==> src/rtl/apb_timer_slave.sv <==
// APB completer timer: prescaled 32-bit down-counter, optional auto-reload, level irq (optional pslverr: APB_TIMER_PSLVERR_EN).
// Latency: pready in DONE, WAIT_STATES+1 cycles after penable rises; writes commit on that edge.
// Backpressure: pready held low through SETUP/WAIT; a master that drops psel aborts with no side effects.
module apb_timer_slave #(
    parameter int WAIT_STATES = 1,
    parameter int PRESCALE_W  = 16
) (
    input  logic        pclk,
    input  logic        preset_n,
    input  logic        psel,
    input  logic        penable,
    input  logic        pwrite,
    input  logic [31:0] paddr,
    input  logic [31:0] pwdata,
    output logic [31:0] prdata,
    output logic        pready,
`ifdef APB_TIMER_PSLVERR_EN
    output logic        pslverr,
`endif
    output logic        irq
);
    typedef enum logic [1:0] {ST_IDLE, ST_SETUP, ST_WAIT, ST_DONE} state_t;

    localparam logic [2:0] WS_LAST = (WAIT_STATES > 0) ? 3'(WAIT_STATES - 1) : 3'd0;

    state_t                  state;
    state_t                  state_nxt;
    logic [2:0]              wait_cnt;

    logic                    ctrl_en;
    logic                    ctrl_irq_en;
    logic                    ctrl_ar;
    logic [31:0]             load_q;
    logic [31:0]             count_q;
    logic                    expired_q;
    logic [PRESCALE_W-1:0]   prescale_q;
    logic [PRESCALE_W-1:0]   pcnt_q;

    logic [7:0]              off;
    logic                    sel_ctrl;
    logic                    sel_load;
    logic                    sel_count;
    logic                    sel_status;
    logic                    sel_prescale;
    logic                    wr_ok;
    logic                    tick;
    logic                    expire;
    logic                    start;
    logic [31:0]             rd_val;
    logic                    unused_addr;

    always_ff @(posedge pclk or negedge preset_n) begin
        if (!preset_n) begin
            state    <= ST_IDLE;
            wait_cnt <= 3'd0;
        end else begin
            state <= state_nxt;
            if (state == ST_SETUP && state_nxt == ST_WAIT)
                wait_cnt <= WS_LAST;
            else if (state == ST_WAIT && wait_cnt != 3'd0)
                wait_cnt <= wait_cnt - 3'd1;
        end
    end

    always_comb begin
        state_nxt = state;
        case (state)
            ST_IDLE:  if (psel && !penable) state_nxt = ST_SETUP;
            ST_SETUP: if (psel && penable)  state_nxt = (WAIT_STATES > 0) ? ST_WAIT : ST_DONE;
            ST_WAIT:  if (wait_cnt == 3'd0) state_nxt = ST_DONE;
            ST_DONE:  state_nxt = ST_IDLE;
            default:  state_nxt = ST_IDLE;
        endcase
        if (!psel)
            state_nxt = ST_IDLE;
    end

    assign off          = paddr[7:0];
    assign unused_addr  = ^paddr[31:8];
    assign sel_ctrl     = (off == 8'h00);
    assign sel_load     = (off == 8'h04);
    assign sel_count    = (off == 8'h08);
    assign sel_status   = (off == 8'h0C);
    assign sel_prescale = (off == 8'h10);

    assign pready = psel && penable && (state == ST_DONE);

`ifdef APB_TIMER_PSLVERR_EN
    // Misaligned offsets never match the exact-byte decode, so they fall into "unmapped".
    logic err;
    assign err     = !(sel_ctrl || sel_load || sel_count || sel_status || sel_prescale)
                     || (sel_count && pwrite);
    assign pslverr = pready && err;
    assign wr_ok   = pready && pwrite && !err;
`else
    assign wr_ok   = pready && pwrite;
`endif

    assign tick   = ctrl_en && (pcnt_q == prescale_q);
    assign expire = tick && (count_q == 32'd0);
    assign start  = wr_ok && sel_ctrl && pwdata[0] && !ctrl_en;

    // Later assignments win: a CTRL write overrides the one-shot enable clear,
    // and the 0->1 start load overrides a same-cycle decrement.
    always_ff @(posedge pclk or negedge preset_n) begin
        if (!preset_n) begin
            ctrl_en     <= 1'b0;
            ctrl_irq_en <= 1'b0;
            ctrl_ar     <= 1'b0;
            load_q      <= 32'd0;
            count_q     <= 32'd0;
            expired_q   <= 1'b0;
            prescale_q  <= '0;
            pcnt_q      <= '0;
        end else begin
            if (ctrl_en)
                pcnt_q <= tick ? '0 : pcnt_q + 1'b1;
            if (tick) begin
                if (count_q != 32'd0)
                    count_q <= count_q - 32'd1;
                else if (ctrl_ar)
                    count_q <= load_q;
                else
                    ctrl_en <= 1'b0;
            end
            if (expire)
                expired_q <= 1'b1;
            else if (wr_ok && sel_status && pwdata[0])
                expired_q <= 1'b0;
            if (wr_ok && sel_ctrl) begin
                ctrl_en     <= pwdata[0];
                ctrl_irq_en <= pwdata[1];
                ctrl_ar     <= pwdata[2];
            end
            if (start) begin
                count_q <= load_q;
                pcnt_q  <= '0;
            end
            if (wr_ok && sel_load)
                load_q <= pwdata;
            if (wr_ok && sel_prescale)
                prescale_q <= pwdata[PRESCALE_W-1:0];
        end
    end

    always_comb begin
        rd_val = 32'd0;
        case (off)
            8'h00:   rd_val = {29'd0, ctrl_ar, ctrl_irq_en, ctrl_en};
            8'h04:   rd_val = load_q;
            8'h08:   rd_val = count_q;
            8'h0C:   rd_val = {31'd0, expired_q};
            8'h10:   rd_val = 32'(prescale_q);
            default: rd_val = 32'd0;
        endcase
    end

    assign prdata = (state == ST_DONE) ? rd_val : 32'd0;
    assign irq    = expired_q && ctrl_irq_en;

endmodule

==> config.mk <==
export PLATFORM = asap7
export DESIGN_NAME = apb_timer_slave
export DESIGN_NICKNAME = d
export VERILOG_FILES = /design/src/rtl/apb_timer_slave.sv
export SDC_FILE = /design/constraint.sdc
export NUM_CORES = 1
export LEC_CHECK = 0
export BUFFER_PORTS_ARGS = -buffer_cell BUFx2_ASAP7_75t_R
export CAP_MARGIN = 40
export CORE_AREA = 1 1 15.8 16
export CORNER = TC
export CTS_CLUSTER_DIAMETER = 8
export CTS_CLUSTER_SIZE = 24
export DETAILED_ROUTE_END_ITERATION = 8
export DIE_AREA = 0 0 16.8 17
export PLACE_DENSITY = 0.66
export SLEW_MARGIN = 20
export SYNTH_ARGS = -nofsm -noshare
export SYNTH_HDL_FRONTEND = slang
export SYNTH_SLANG_ARGS = --single-unit
==> constraint.sdc <==
# times in ps, capacitances in fF
create_clock -name pclk -period 790 [get_ports pclk]
set_clock_uncertainty 20 [all_clocks]
set_input_delay 118.5 -clock pclk [delete_from_list [all_inputs] [get_ports pclk]]
set_output_delay 118.5 -clock pclk [all_outputs]
set_load 5 [all_outputs]
* After elaboration in Yosys (flattened, before gate mapping)
Cells that the tools add are included. W data, S select, Z words.
Cells by class: $add $sub $neg 3, equal/unequal tests 11, mux-type cells 22, reduce and logical (&&, ||, !) cells 32
Operator list (number):
- $mux W32 | 5
- $pmux W32 S5 | 1
- $mux W16 | 3
- $logic_not A32 Y1 | 1
- $reduce_bool A32 Y1 | 1
- $sub A32 B1 Y32 const B | 1
- $add A16 B1 Y16 const B | 1
- $eq A16 B16 Y1 | 1
- $eq A8 B4 Y1 const B | 2
- $logic_and A1 B1 Y1 | 16
- $reduce_bool A2 Y1 | 5
- $eq A8 B3 Y1 const B | 1
- $eq A8 B5 Y1 const B | 1
- $logic_not A8 Y1 | 1
- $mux W2 | 4
- $pmux W2 S4 | 1
- $eq A2 B2 Y1 const B | 3
- $mux W1 | 6
- $mux W3 | 2
- $reduce_bool A3 Y1 | 2
- $logic_not A3 Y1 | 1
- $reduce_and A3 Y1 | 1
- $sub A3 B1 Y3 const B | 1
- $eq A2 B1 Y1 const B | 1
- other kinds (5) | 6
Word-level totals: flip-flop bits (word level) 105, input bits 69, output and inout port bits 34

* Depth between registers and ports, before layout
Gate-level depths: netlist of the first run.
word-level depth 8, mapped depth 12, mapped depth without buffers 7

* Worst setup path before layout of the first run
No wires, ideal clock.
kind input to output, start point input paddr[5], end point output prdata[13], arrival 373.1 ps, data required time 651.5 ps, path slack 278.4 ps, stages on the path 8, path buffers 2, cells stage by stage OR5x1 > NOR2x1 > INVx1 > OR3x1 > BUFx2 > BUFx2 > OA222x2 > NOR2x1
On the way: longest elaborated chain between the ends 3
Ends and longest elaborated chain:
- start: declaration | RTL line 13 | input logic [31:0] paddr,
- $eq A8 B5 Y1 (tied with other cells) | RTL line 148 | case (off)
- $pmux W32 S5 (*) | RTL line 148
- $mux W32 (*) | RTL line 158 | assign prdata = (state == ST_DONE) ? rd_val : 32'd0;
- end: declaration | RTL line 15 | output logic [31:0] prdata,
Mark *: on every way between the ends. The rest lies on a longest branch, timed or not.

* Worst setup path in the final report of the first run
start point input paddr[5], end point output prdata[0]
Same word-level chain as after synthesis.

==> out/results.ini, run 1 <==
[run_status]
status = finished clean

[grt]
overflow = 0
grt_max_degree = 49
grt_pass1_wl_um = 3480
grt_pass1_vias = 6731
grt_usage_pct = 9.53

[clocking]
cts_tree = built
cts_resized = 0
insertion_delay_ps = 69
clock_path_buffers = 2
cts_made_buffers = 9
cts_setup_buffers = 0
cts.htree.levels = 3
clk_pin_slew_worst_paths_ps = 32
cts_root_buf = BUFx4
cts_hold_buf = 0
cts.sink_count = 105

[routing]
drt_iter0_drc = 208
first_pass_iters = 4
wl_per_cell_um = 2.39
routed_wl_um = 2240
vias = 7262
post_drt_via_cell_ratio = 7.75
postRouteAntennaNets = 0
drc = 0

[yosys]
yosys_register_bits = 105
synth_common_cells = 105 x DFFASRHQNx1, 91 x NOR2x1, 78 x AO21x1
seq_area_frac_synth_pct = 41.3
synth-async-reset-ratio_pct = 100
yosys.cell_types.count = 41
yosys_warnings = 1
post_synth_main_area_contributors = DFFASRHQNx1 41%, NOR2x1 8.3%, AO21x1 7.1%
syn_area_um2 = 96.4
synth.most_common_cell = DFFASRHQNx1
synth.top_cell.area_share_pct = 41.3
syn_avg_cell_area_um2 = 0.144
synth_cells = 671
yosys.area.top_type = DFFASRHQNx1
ys.flop_type = DFFASRHQNx1

[worst_setup_path]
cp_top_family = simple AND/OR/NAND/NOR gates
worstSetupEndpointType = primary output
startpoint_type = input pin
ff2ff_path_depth = 7
worst_path_most_repeated_cell = BUFx2
critPathRequiredTime_ps = 652
crit_buf_inv = 4
crit_fanout = 17
critPathKind = input pin to primary output
regToRegStartpoint = count_q[0]
cpMaxStageDelayCell = OR3x1
startpoint = paddr[5]
endpoint = prdata[0]
path_cells = BUFx2 > OR5x1 > NOR2x1 > INVx1 > OR3x1 > BUFx3 > OAI22x1 > OA21x2 > BUFx2
slowest_delay_ps = 76
r2r_end = count_q[24]
arrival_ps = 478
crit_cells = 9
ff2ff_setup_slack_ps = 232

[sta]
rsz0062_at_grt = false
finalCritPeriodShare_pct = 78.0
setup_violations = 0
tightest_slew_ps = 178
hold_ws_ps = 35.1
slew_viol_final = 0
fmax_mhz = 1620
timing_hold_violations_final = 0
max_slew_margin_pct = 44.3
setup_tns_ps = 0
period_minus_slack_ps = 616

[die]
die_w_um = 16.8
dieArea_um2 = 286
die_y_um = 17
rows = 55
start_util_pct = 44.0
boundaryPins = 103
core_region_area_um2 = 219

[finish]
final_cell_count_no_fill = 937
layout-drive-gt1-share_pct = 26.5
final_core_util_pct = 49.2
fillerInstances = 1119
n_antenna_cell = 0
nets = 892
area_growth_pct = 11.7

[placed_design]
dp_cells = 922
hpwl_um = 1610
gp_congestion = 0.588
port_buffers = 78

[power]
power.density_nw_per_um2 = 2430
leakagePower_nw = 90.3
peakVddDrop_mv = 1.31
total_power_w = 0.000261

[min_path]
hp-class = input pin to asynchronous set/reset pin

[job]
cap_viol_max_count = 0

worst min-delay path by stage:
stage,from,endpoint,slack [ps],cells after the start
2_1_floorplan,count_q[14],count_q[14],38,1
3_3_place_gp,count_q[14],count_q[14],42,1
3_5_place_dp,count_q[14],count_q[14],44,1
4_1_cts,preset_n,load_q[28],38,1
5_1_grt,preset_n,load_q[29],36,1
6_report,preset_n,load_q[29],35,1
cell families after synthesis:
group                     Yosys count  share of synthesized area (%)
AOI/OAI and AO/OA                 220                           27.1
xor gates and xnor gates           10                           1.66
buffers and inverters              92                           6.67
DFF                               105                           41.3
other                               1                         0.0454
and+or+nand+nor                   243                           23.3
per-layer routing:
| layer | vias up | wire length, um | track usage [%] |
|---|---|---|---|
| M2 | 4112 | 816 | 22.4 |
| M7 | - | 0 | 0 |
| M4 | 76 | 194 | 1.75 |
| M6 | 0 | 0 | 0 |
| M5 | 2 | 73 | 2.68 |
| M3 | 475 | 1150 | 19.7 |
| M1 | 2597 | - | - |
sequential cells by signal (all words and copies together) (netlist names):
signal       cells
ctrl_en          1
state            2
expired_q        1
ctrl_irq_en      1
prescale_q      16
ctrl_ar          1
count_q         32
load_q          32
wait_cnt         3
pcnt_q          16
through the flow:
| step | area [um^2] | setup slack, ps |
|---|---|---|
| finish | 108 | 174 |
| global route | 108 | 163 |
| CTS | 108 | 178 |
| detailed placement | 106 | 179 |
| global placement | 106 | 184 |
| floorplan | 101 | 278 |
worst register-to-register path: stages, from the launching register on:
cell         delay (ps)
DFFASRHQNx1          98
AND5x2               50
AND3x2               39
AND3x4               38
NAND3x1              25
AND3x1              102
NOR2x1              122
OAI22x1              42
cell type report:
| type | instances | area, um^2 | area share, % |
|---|---|---|---|
| tie | 105 | 4.59 | 4.26 |
| timing repair buffer | 84 | 6.46 | 6.00 |
| tap | 110 | 3.21 | 2.98 |
| clock inverter | 4 | 0.335 | 0.311 |
| clock buffer | 11 | 1.20 | 1.11 |
| sequential | 105 | 39.8 | 37.0 |
| multi-input combinational | 473 | 50.1 | 46.5 |
| inverter | 45 | 1.97 | 1.83 |
where the power goes:
group / leakage (nW) / switching, W / total (W) / internal, W
clock network: 1.83 / 0.0000539 / 0.0000837 / 0.0000297
logic: 68.6 / 0.0000183 / 0.0000368 / 0.0000184
registers: 19.9 / 0.00000863 / 0.000141 / 0.000132
cells in the final DEF (no fill, tap or decap), types with 2 or more instances in the layout:
| cell type | n |
|---|---|
| AO32x1 | 7 |
| OA21x2 | 26 |
| AOI22x1 | 11 |
| BUFx3 | 6 |
| OAI21x1 | 9 |
| DFFASRHQNx1 | 105 |
| INVx3 | 2 |
| OR2x2 | 16 |
| BUFx2 | 78 |
| OR3x1 | 11 |
| AO22x1 | 6 |
| NAND3x1 | 2 |
| OR5x1 | 3 |
| NAND2x1 | 29 |
| OR4x1 | 5 |
| INVx1 | 45 |
| AND4x1 | 18 |
| TIEHIx1 | 105 |
| OA222x2 | 16 |
| NOR2x2 | 2 |
| AO222x2 | 4 |
| AND2x2 | 28 |
| AO221x1 | 3 |
| OAI22x1 | 31 |
| XNOR2x2 | 10 |
| AND3x1 | 31 |
| NOR2x1 | 91 |
| BUFx4 | 9 |
| AOI21x1 | 13 |
| AO21x1 | 78 |
| AO22x2 | 3 |
| OA22x2 | 9 |
| AOI211x1 | 3 |
| AND5x1 | 2 |
Note: power is estimated with default switching activity, not from simulation.
==> inputs of run 2 (changes only) <==
ABC_AREA = 1   (was not set)
CORE_AREA = 1 1 16.8 17   (was 1 1 15.8 16)
DIE_AREA = 0 0 17.8 18   (was 0 0 16.8 17)
clock period = 600 ps   (was 790 ps; I/O delays follow)
==> run 2 against run 1 <==
Compared with the run above: routed wire length is 2.8% higher; non-clock buffer count is 4 higher; clock power is 39% higher; sequential power is 3% lower; combinational power is 39% lower; count of clock-buffer cells in the layout is 2 lower; synthesized cell count is 29% higher; first-iteration DRC count is 39% lower; design area is 15% higher; worst setup slack worse by 35 ps; worst hold slack worse by 25 ps.
==> out/results.ini, run 2 <==
[worst_setup_path]
startpoint_type = input pin
crit_fanout = 31
path_cells = BUFx2 > NOR2x1 > AND2x2 > AND2x2 > AO221x1 > OA21x2 > BUFx2
critPathRequiredTime_ps = 490
arrival_ps = 351
critPathKind = input pin to primary output
worstSetupEndpointType = primary output
cpMaxStageDelayCell = AND2x2
slowest_delay_ps = 68

[power]
peakVddDrop_mv = 1.22
leakagePower_nw = 101
total_power_w = 0.000275
power.density_nw_per_um2 = 2230

[clocking]
clock_path_buffers = 2
cts_resized = 0
cts_root_buf = BUFx4
cts_setup_buffers = 0
cts.sink_count = 105
cts.htree.levels = 3
clk_pin_slew_worst_paths_ps = 34
cts_made_buffers = 9
cts_tree = built
cts_hold_buf = 0
insertion_delay_ps = 70

[routing]
m4_length_um = 153
wl_per_cell_um = 2.01
vias = 7893
first_pass_iters = 4
routed_wl_um = 2300
m2_length_um = 882
drt_iter0_drc = 127
post_drt_via_cell_ratio = 6.88
wl_m3_um = 1200
postRouteAntennaNets = 0
drc = 0

[yosys]
post_synth_main_area_contributors = DFFASRHQNx1 36%, NAND2x1 9.1%, AOI21x1 6.9%
yosys.area.top_type = DFFASRHQNx1
yosys_warnings = 1
ys.flop_type = DFFASRHQNx1
synth-async-reset-ratio_pct = 100
synth.most_common_cell = INVx1
synth.top_cell.area_share_pct = 35.9
yosys.cell_types.count = 39
synth_cells = 863
synth_common_cells = 140 x INVx1, 115 x NAND2x1, 105 x DFFASRHQNx1
seq_area_frac_synth_pct = 35.9
yosys_register_bits = 105
syn_area_um2 = 111
syn_avg_cell_area_um2 = 0.128

[sta]
setup_tns_ps = 0
period_minus_slack_ps = 461
rsz0062_at_grt = false
tightest_slew_ps = 177
setup_violations = 0
max_slew_margin_pct = 44.5
timing_hold_violations_final = 0
setup_ws_ps = 139
fmax_mhz = 2170
slew_viol_final = 0
finalCritPeriodShare_pct = 76.9

[die]
core_region_area_um2 = 247
boundaryPins = 103
die_w_um = 17.8
dieArea_um2 = 320
rows = 58
die_y_um = 18
start_util_pct = 44.9

[grt]
grt_pass1_vias = 7350
grt_max_degree = 59
overflow = 0
grt_usage_pct = 8.81
grt_pass1_wl_um = 3670

[finish]
area_growth_pct = 11.3
nets = 1095
n_antenna_cell = 0
final_core_util_pct = 50.0
layout_common_cells = 140 x INVx1, 115 x NAND2x1, 105 x DFFASRHQNx1, 105 x TIEHIx1, 80 x NOR2x1
layout-drive-gt1-share_pct = 20.0
reg_top3 = count_q (32), load_q (32)
final_cell_count_no_fill = 1147
final_common_cell = INVx1

[min_path]
hp-class = input pin to asynchronous set/reset pin

[placed_design]
dp_cells = 1131
hpwl_um = 1660
port_buffers = 78
dp_slack_ps = 139
gp_congestion = 0.561

[run_status]
status = finished clean

[job]
cap_viol_max_count = 0

-- run 2: final timing paths --
check | startpoint | to | slack [ps] | cells after the start
worst min-delay path | preset_n | load_q[24] | 10 | 1
worst max-delay path | paddr[0] | prdata[1] | 139 | 7
min in group pclk | psel | state[1] | 15 | 2
worst max register to register | count_q[0] | count_q[17] | 145 | 11
max in group asynchronous | preset_n | pcnt_q[9] | 409 | 2
worst min register to register | wait_cnt[0] | wait_cnt[0] | 35 | 1
-- run 2: cell type report --
| class | count | area (um^2) |
|---|---|---|
| repair buffers | 88 | 6.75 |
| flip-flops and latches | 105 | 39.8 |
| clock inverters | 7 | 1.37 |
| inverters | 144 | 6.50 |
| tie cells | 105 | 4.59 |
| well taps | 116 | 3.38 |
| multi-input cells | 573 | 60.1 |
| fillers | 1404 | 123 |
| clock buffers | 9 | 0.919 |
-- run 2: power by group --
group / leakage (nW) / internal (W) / switching, W
sequential: 17.4 / 0.000136 / 0.000000762
clock: 2.00 / 0.0000353 / 0.0000806
combinational: 81.8 / 0.00000606 / 0.0000163
total: 101 / 0.000178 / 0.0000977
-- run 2: metal layers --
metal  GRT usage, %  up-vias  part of all wire, %
M4             1.61       75                  6.7
M6                0        0                    0
M1                -     3000                    -
M3             19.1      387                   52
M2             20.0     4431                   38
M5             2.00        0                  2.8
M7                0        -                    0
-- run 2: worst max-delay path: cells and delay by family --
kind | cells | cell delay, ps
and+or+nand+nor | 3 | 153
AOI/OAI and AO/OA | 2 | 60
buffers and inverters | 2 | 44
-- run 2: logic make-up (layout without fill, tap and decap cells) --
kind of cell,after synthesis,in the layout,synth area share (%)
other cells,1,105,0.0395
simple gates,315,315,27.4
compound gates,230,230,22.8
buf+inv,184,248,9.84
flops,105,105,35.9
xor+xnor,28,28,4.05
-- run 2: through the flow --
step	hold slack [ps]	area, um^2
after floorplan	34.8	115
after global placement	35.8	121
after detailed placement	37.0	121
after CTS	11.8	123
after global routing	9.04	123
final	10.1	123
==> inputs of run 3 (changes only) <==
ABC_AREA = 0   (was 1)
CORE_AREA = 1 1 15.8 16   (was 1 1 16.8 17)
DIE_AREA = 0 0 16.8 17   (was 0 0 17.8 18)
PLACE_DENSITY = 0.68   (was 0.66)
clock period = 420 ps   (was 600 ps; I/O delays follow)
==> run 3 against run 2 <==
Compared with the run above: the flow now finishes with violations (hold timing); combinational power rose to 3.4 times the previous value; register-to-register slack got worse by 130 ps; clock power rose by 38%; worst setup slack got worse by 130 ps; cell count fell by 11%; design area fell by 7.1%; via count fell by 5.4%; global-route usage rose by 0.61 points; die area fell by 11%; worst hold slack got worse by 11 ps; non-clock buffer count rose by 75; critical path depth rose by 3; largest cell class unchanged; highest routed layer unchanged.
==> out/results.ini, run 3 (same netlist as run 1, synthesis figures left out) <==
[power]
leakagePower_nw = 103
total_power_w = 0.000501
peakVddDrop_mv = 2.31
power.density_nw_per_um2 = 4370

[sta]
hold_ws_ps = -0.488
rsz0062_at_grt = false
timing_hold_violations_final = 1
fmax_mhz = 2430
setup_tns_ps = 0
slew_viol_final = 0
max_slew_margin_pct = 34.7
setup_ws_ps = 9.26
setup_violations = 0
tightest_slew_ps = 209
period_minus_slack_ps = 411
finalCritPeriodShare_pct = 97.8

[routing]
vias = 7469
routed_wl_um = 2200
drc = 0
postRouteAntennaNets = 0
wl_per_cell_um = 2.17
post_drt_via_cell_ratio = 7.35
drt_iter0_drc = 225
first_pass_iters = 4

[placed_design]
dp_slack_ps = 4.60
hpwl_um = 1610
port_buffers = 78
gp_congestion = 0.564
post_dp_cell_area_um2 = 110

[die]
die_w_um = 16.8
start_util_pct = 44.0
core_region_area_um2 = 219
rows = 55
dieArea_um2 = 286
boundaryPins = 103
die_y_um = 17

[worst_setup_path]
cpMaxStageDelayCell = OR5x1
crit_buf_inv = 4
arrival_ps = 328
ff2ff_path_depth = 7
ff2ff_setup_slack_ps = 11
path_cells = BUFx2 > OR5x1 > NOR2x1 > INVx1 > OR3x1 > BUFx6f > OA222x2 > OA21x2 > NOR2x1 > BUFx2
slowest_delay_ps = 53
r2r_end = count_q[23]
startpoint_type = input pin
worstSetupEndpointType = primary output
regToRegStartpoint = count_q[3]
crit_fanout = 15
critPathRequiredTime_ps = 337
cp_top_family = simple AND/OR/NAND/NOR gates
critPathKind = input pin to primary output

[grt]
grt_pass1_wl_um = 3460
m2_usage_pct = 22.3
overflow = 0
grt.m4_usage_pct = 2.27
grt_pass1_vias = 6886
m3_usage_pct = 19.4
grt_usage_pct = 9.41
grt_max_degree = 54
busiest_layer = M2

[finish]
nets = 971
final_area_um2 = 115
layout-drive-gt1-share_pct = 33.0
layout_common_cells = 111 x BUFx2, 105 x DFFASRHQNx1, 105 x TIEHIx1
reg_top3 = count_q (32), load_q (32)
n_antenna_cell = 0
final_common_cell = BUFx2
area_growth_pct = 18.9

[clocking]
cts.sink_count = 105
cts_made_buffers = 9
cts_root_buf = BUFx4
cts.htree.levels = 3
insertion_delay_ps = 68
cts_tree = built
clock_path_buffers = 2
clk_pin_slew_worst_paths_ps = 33

[job]
cap_viol_max_count = 0

[run_status]
status = finished, violations left
violations = hold timing

[min_path]
hp-class = input pin to asynchronous set/reset pin

==> run 3: metal layers <==
layer  wire length (um)  share of wire, %
M6                    0                 0
M2                  840                38
M5                   51               2.3
M7                    0                 0
M3                 1110                50
M4                  206               9.3
==> run 3: worst reg2reg max path, delay by kind of cell, from the launching register on <==
family                 cells  stage delay (ps)
DFF                        1               78
AOI/OAI and AO/OA          2               43
and+or+nand+nor            4              216
buffers and inverters      1               35
==> run 3: final cells by class <==
class / count / area [um^2]
tap: 110 / 3.21
clock inverter: 5 / 0.671
timing repair buffer: 163 / 13.1
sequential: 105 / 39.8
clock buffer: 10 / 1.12
multi-input combinational: 473 / 50.1
tie: 105 / 4.59
inverter: 45 / 1.97
fill: 1210 / 104
==> run 3: where the power goes <==
group,switching (W),internal [W],total [W]
clock,0.000105,0.0000554,0.000160
combinational,0.0000369,0.0000401,0.0000770
sequential,0.0000148,0.000249,0.000263
total,0.000156,0.000344,0.000501
==> run 3: through the flow <==
step	hold slack, ps	util (%)	cells
2_1_floorplan	21.8	-	775
3_3_place_gp	44.6	50.2	963
3_5_place_dp	45.3	50.2	963
4_1_cts	2.05	52.2	1011
5_1_grt	0.0351	52.4	1016
6_report	-0.488	52.4	1016
==> run 3: how the worst max path moves through the flow <==
stage                     startpoint          end  slack [ps]  depth (start not counted)
after global placement    count_q[3]  count_q[26]           9                          7
after floorplan             paddr[5]   prdata[13]          19                          8
after detailed placement  count_q[3]  count_q[23]           5                          7
after global routing        paddr[5]    prdata[2]         0.3                         10
after CTS                   state[1]   prdata[10]           9                          5
final                       paddr[5]    prdata[2]           9                         10
==> run 3: timing repair <==
action,4_1_cts,5_1_grt
pin swaps,0,0
setup buffers,0,4
endpoints found under the setup margin,1,4
hold buffers,33,1
gates resized for setup,1,0
hold endpoints to repair,58,1
